--- src/rtl/axis_rr_arbiter.sv ---
// N-to-1 AXI4-Stream round-robin arbiter with packet-granular grants.
// Optional per-packet beat watchdog is enabled by defining ARB_WATCHDOG_EN.
module axis_rr_arbiter #(
    parameter int NUM_MASTERS = 4,
    parameter int DATA_W      = 8,
    parameter int DEST_W      = 5,
    parameter int MAX_BEATS   = 16
) (
    input  logic                          i_sclk,
    input  logic                          i_srst,
    input  logic [NUM_MASTERS-1:0]        i_m_tvalid,
    input  logic [NUM_MASTERS*DATA_W-1:0] i_m_tdata,
    input  logic [NUM_MASTERS*DEST_W-1:0] i_m_tdest,
    input  logic [NUM_MASTERS-1:0]        i_m_tlast,
    output logic [NUM_MASTERS-1:0]        o_m_tready,
    output logic                          o_s_tvalid,
    output logic [DATA_W-1:0]             o_s_tdata,
    output logic [DEST_W-1:0]             o_s_tdest,
    output logic                          o_s_tlast,
    input  logic                          i_s_tready,
    output logic [NUM_MASTERS-1:0]        o_grant,
    output logic                          o_busy,
    output logic                          o_wd_err
);

    localparam int IDX_W = (NUM_MASTERS > 1) ? $clog2(NUM_MASTERS) : 1;

    typedef enum logic [0:0] {
        ST_IDLE   = 1'b0,
        ST_LOCKED = 1'b1
    } state_t;

    if (NUM_MASTERS < 2 || NUM_MASTERS > 8 || MAX_BEATS < 1) begin : g_param_check
        $error("axis_rr_arbiter: unsupported NUM_MASTERS or MAX_BEATS");
    end

    state_t                   state_q, state_d;
    logic [NUM_MASTERS-1:0]   grant_q, grant_d;
    logic [IDX_W-1:0]         gidx_q, gidx_d;
    logic [IDX_W-1:0]         last_q, last_d;
    logic [IDX_W-1:0]         pick_s;
    logic                     pick_vld_s;
    logic                     busy_s;
    logic                     sel_tvalid_s;
    logic                     sel_tlast_s;
    logic [DATA_W-1:0]        sel_tdata_s;
    logic [DEST_W-1:0]        sel_tdest_s;
    logic                     xfer_s;
    logic                     wd_hit_s;

    function automatic logic [NUM_MASTERS-1:0] onehot(input logic [IDX_W-1:0] idx);
        onehot = {{(NUM_MASTERS-1){1'b0}}, 1'b1} << idx;
    endfunction

    // Rotating-priority search starting just after the last granted master
    always_comb begin
        pick_s     = last_q;
        pick_vld_s = 1'b0;
        for (int i = 1; i <= NUM_MASTERS; i++) begin
            int               cand;
            logic [IDX_W-1:0] cand_idx;
            logic             hit;
            cand       = int'(last_q) + i;
            cand       = (cand >= NUM_MASTERS) ? (cand - NUM_MASTERS) : cand;
            cand_idx   = IDX_W'(cand);
            hit        = !pick_vld_s && i_m_tvalid[cand_idx];
            pick_s     = hit ? cand_idx : pick_s;
            pick_vld_s = pick_vld_s | hit;
        end
    end

    assign busy_s       = (state_q == ST_LOCKED);
    assign sel_tvalid_s = i_m_tvalid[gidx_q];
    assign sel_tlast_s  = i_m_tlast[gidx_q];
    assign sel_tdata_s  = i_m_tdata[gidx_q*DATA_W +: DATA_W];
    assign sel_tdest_s  = i_m_tdest[gidx_q*DEST_W +: DEST_W];
    assign xfer_s       = busy_s && sel_tvalid_s && i_s_tready;

    // Downstream mux; tready only reaches the granted master, everything is 0 when idle
    always_comb begin
        o_s_tvalid = 1'b0;
        o_s_tdata  = {DATA_W{1'b0}};
        o_s_tdest  = {DEST_W{1'b0}};
        o_s_tlast  = 1'b0;
        o_m_tready = {NUM_MASTERS{1'b0}};
        if (busy_s) begin
            o_s_tvalid = sel_tvalid_s;
            o_s_tdata  = sel_tdata_s;
            o_s_tdest  = sel_tdest_s;
            o_s_tlast  = sel_tlast_s;
            o_m_tready = grant_q & {NUM_MASTERS{i_s_tready}};
        end else begin
            o_m_tready = {NUM_MASTERS{1'b0}};
        end
    end

    // Arbitration FSM next state: grant taken in IDLE, released by tlast or watchdog
    always_comb begin
        state_d = state_q;
        grant_d = grant_q;
        gidx_d  = gidx_q;
        last_d  = last_q;
        case (state_q)
            ST_IDLE: begin
                if (pick_vld_s) begin
                    state_d = ST_LOCKED;
                    gidx_d  = pick_s;
                    grant_d = onehot(pick_s);
                end else begin
                    grant_d = {NUM_MASTERS{1'b0}};
                end
            end
            ST_LOCKED: begin
                if ((xfer_s && sel_tlast_s) || wd_hit_s) begin
                    state_d = ST_IDLE;
                    grant_d = {NUM_MASTERS{1'b0}};
                    last_d  = gidx_q;
                end else begin
                    state_d = ST_LOCKED;
                end
            end
            default: begin
                state_d = ST_IDLE;
                grant_d = {NUM_MASTERS{1'b0}};
            end
        endcase
    end

    // FSM and grant registers; reset points the pointer so master 0 wins first
    always_ff @(posedge i_sclk or posedge i_srst) begin
        if (i_srst) begin
            state_q <= ST_IDLE;
            grant_q <= {NUM_MASTERS{1'b0}};
            gidx_q  <= {IDX_W{1'b0}};
            last_q  <= IDX_W'(NUM_MASTERS - 1);
        end else begin
            state_q <= state_d;
            grant_q <= grant_d;
            gidx_q  <= gidx_d;
            last_q  <= last_d;
        end
    end

    assign o_grant = grant_q;
    assign o_busy  = busy_s;

`ifdef ARB_WATCHDOG_EN
    localparam int CNT_W = $clog2(MAX_BEATS) + 1;

    logic [CNT_W-1:0] beat_cnt_q, beat_cnt_d;
    logic             wd_err_q;

    // Beat counter: cleared while idle, counts accepted non-last beats
    always_comb begin
        beat_cnt_d = beat_cnt_q;
        if (!busy_s) begin
            beat_cnt_d = {CNT_W{1'b0}};
        end else if (xfer_s && !sel_tlast_s) begin
            beat_cnt_d = beat_cnt_q + {{(CNT_W-1){1'b0}}, 1'b1};
        end else begin
            beat_cnt_d = beat_cnt_q;
        end
    end

    // Abort fires on the beat that brings the count to the limit without tlast
    assign wd_hit_s = busy_s && xfer_s && !sel_tlast_s && (beat_cnt_d == CNT_W'(MAX_BEATS));

    // Watchdog counter and one-cycle error pulse
    always_ff @(posedge i_sclk or posedge i_srst) begin
        if (i_srst) begin
            beat_cnt_q <= {CNT_W{1'b0}};
            wd_err_q   <= 1'b0;
        end else begin
            beat_cnt_q <= beat_cnt_d;
            wd_err_q   <= wd_hit_s;
        end
    end

    assign o_wd_err = wd_err_q;
`else
    assign wd_hit_s = 1'b0;
    assign o_wd_err = 1'b0;
`endif

endmodule

--- config.mk ---
export PLATFORM = asap7
export DESIGN_NAME = axis_rr_arbiter
export DESIGN_NICKNAME = d
export VERILOG_FILES = /design/src/rtl/axis_rr_arbiter.sv
export SDC_FILE = /design/constraint.sdc
export NUM_CORES = 1
export LEC_CHECK = 0
export BUFFER_PORTS_ARGS = -buffer_cell BUFx2_ASAP7_75t_R
export CORE_ASPECT_RATIO = 0.75
export CORE_MARGIN = 1.5
export CORE_UTILIZATION = 30
export CORNER = WC
export CTS_BUF_LIST = BUFx8_ASAP7_75t_R
export DETAILED_ROUTE_END_ITERATION = 8
export PLACE_DENSITY = 0.72
export SYNTH_ARGS = -nofsm -noshare
export SYNTH_HDL_FRONTEND = slang
export SYNTH_SLANG_ARGS = --single-unit
--- constraint.sdc ---
# times in ps, capacitances in fF
create_clock -name i_sclk -period 420 [get_ports i_sclk]
set_clock_uncertainty 10 [all_clocks]
set_input_delay 42 -clock i_sclk [delete_from_list [all_inputs] [get_ports i_sclk]]
set_output_delay 42 -clock i_sclk [all_outputs]
set_load 10 [all_outputs]
==> impl_metrics.ini <==
[floorplanning]
core-area_um2 = 57.7
die_x_um = 11.9
initial_core_util_pct = 31.2
die_h_um = 9.71
die_area_um2 = 116
io-pin-count = 88
rows = 24

[worst_setup_path]
worstSetupPathType = reg -> out
cp_data_required_time_ps = 368
cp-start-kind = register
cp.arrival_ps = 421
cp_max_fo = 5
end_kind = output port

[timing]
worstMarginPinSlew_ps = 135
fin_crit_sh_pct = 113
min_period_ps = 473
setup_violations = 21
report.final.slew_viol_count = 0
slew_headroom_pct = 57.8
rsz0062_at_grt = true
setup_ws_ps = -52.6
fmax_mhz = 2120
final.setup.tns_ps = -777
hold_viol = 0

[logic_synthesis]
synth_top_area_share_pct = 18.9
async_flop_share_pct = 100
synth_seq_cells = 9
yosysSeqAreaShare_pct = 18.9
synth_comb_area_leader = compound AO/OA/AOI/OAI gates
synthSimpleGateAreaFrac_pct = 30.8
synthTopCellsByArea = DFFASRHQNx1 (19%), AO21x1 (15%), AND2x2 (13%)
synth_xor_area_share_pct = 0
synth_cell_types = 22
synthCells = 175
synth_top_flop_cell = DFFASRHQNx1
synthAdderAreaFrac_pct = 0
synth_area_um2 = 18.0
synth-compound-area-share_pct = 35.0
synth_top_area_cell = DFFASRHQNx1
yosysWarnings = 1
post_synth.cell_area_avg_um2 = 0.103

[drt]
drt-total-wl_um = 580
drc = 0
vias = 1947
wl_per_cell_um = 1.80
wl_m3_um = 262
firstDrtPassIters = 2
first_iter_violations = 29
final_antenna_net_count = 0
m2_length_um = 198
m4_length_um = 61
avgViaCountPerCell = 6.05

[outcome]
status = finished with violations
violations = setup timing

[grt]
grt-ovfl-total = 0
grt_pass1_wl_um = 887
grt_max_degree = 23
track_usage_pct = 5.98
grt_pass1_vias = 1877

[final_layout]
final_common_cell = BUFx2
multi_input_area_um2 = 12.1
final-seq-area_um2 = 3.41
final_cell_mix = BUFx2 (84), AO21x1 (30), AND2x2 (23), BUFx6f (21), OA211x2 (18)
fin_util_pct = 49.8
fin_area_um2 = 28.8
layout-drive-gt1-share_pct = 65.7
antenna_cells = 0
fin_nets = 338
synthToLayoutAreaGrowth_pct = 59.6
fillCellCount = 335

[pwr]
peakVddDrop_v = 0.00480
leakage_uw = 0.362
powerDensity_nw_per_um2 = 17000
total_power_uw = 489

[placed_design]
detailed_place_hpwl_um = 461
gp_congestion = 0.521
placed_cell_area_um2 = 25.1
port_buffers = 86

[clock_tree]
htreeDepth = 1
clock-root-buffer = BUFx8
clk_pin_slew_ps = 16
clockBufferDepth = 2
numCtsBuffers = 3
clkLatencyLatePin_ps = 60
clock_sink_count = 9
cts_tree = built

[hold_path]
hold_path_class = in -> async

[run]
max-cap-violations = 0
flip-flops by register name, indices dropped and copies added, names as in the netlist:
register  flops
gidx_q        2
o_busy        1
last_q        2
o_grant       4
metrics by stage:
step | hold slack, ps | std cells | setup WS [ps]
after floorplan | 35.4 | 183 | 4.26
after global placement | 70.6 | 304 | -4.68
after detailed placement | 71.6 | 304 | -5.87
after CTS | 5.00 | 318 | -50.4
after global routing | 6.50 | 322 | -59.4
final | 4.69 | 322 | -52.6
final timing paths:
path / from / to / slack [ps] / depth (start not counted)
worst max-delay path: gidx_q[0] / o_s_tdata[0] / -53 / 7
worst min register to register: o_grant[1] / o_grant[1] / 74 / 1
max in group asynchronous: i_srst / last_q[0] / 329 / 2
worst min-delay path: i_srst / gidx_q[1] / 5 / 2
min in group i_sclk: i_m_tvalid[2] / o_grant[1] / 56 / 5
worst max register to register: gidx_q[0] / last_q[0] / -17 / 8
kinds of logic after synthesis:
family / count (synthesis)
AND/OR/NAND/NOR: 62
AO/OA/AOI/OAI: 61
buffers and inverters: 41
flip-flops: 9
other: 2
final cells by class:
class                      count  share of cell area, %
clock buffer                   3                   1.82
clock inverter                 1                  0.152
inverter                      17                   2.74
multi-input combinational    123                   42.1
sequential                     9                   11.9
tap                           48                   4.87
tie                           10                   1.52
timing repair buffer         111                   35.0
Yosys cell counts (all sizes together) (2+ instances only):
cell / count
OR2: 14
OA211: 18
NAND2: 11
OR3: 3
BUF: 24
DFFASRHQN: 9
AO21: 30
OA21: 5
OAI22: 4
AND2: 27
OR5: 2
AO22: 2
INV: 17
AND3: 4
routing by layer:
| metal | track usage (%) | vias up | part of all wire (%) |
|---|---|---|---|
| M1 | - | 769 | - |
| M2 | 11.6 | 970 | 34 |
| M3 | 11.0 | 149 | 45 |
| M4 | 2.57 | 59 | 11 |
| M5 | 4.22 | 0 | 9.8 |
| M6 | 0 | 0 | 0 |
| M7 | 0 | - | 0 |
power breakdown:
part	internal, uW	switching (uW)	leakage, uW
sequential	31.5	6.64	0.0217
combinational	198	226	0.330
clock	19.2	7.69	0.0103
critical path, stage by stage, from the launching register on:
cell and delay, ps:
DFFASRHQNx1 97, BUFx6f 43, BUFx6f 30, AND2x2 30
AO21x1 33, OR2x2 34, OA211x2 54, BUFx6f 37
repair_timing:
action,in CTS,in global routing
gates cloned,2,0
endpoints found under the setup margin,21,17
hold buffers,0,0
setup buffers,8,5
pin swaps,7,7
resized for setup,58,4
No activity file was read; power rests on OpenSTA's default activity.
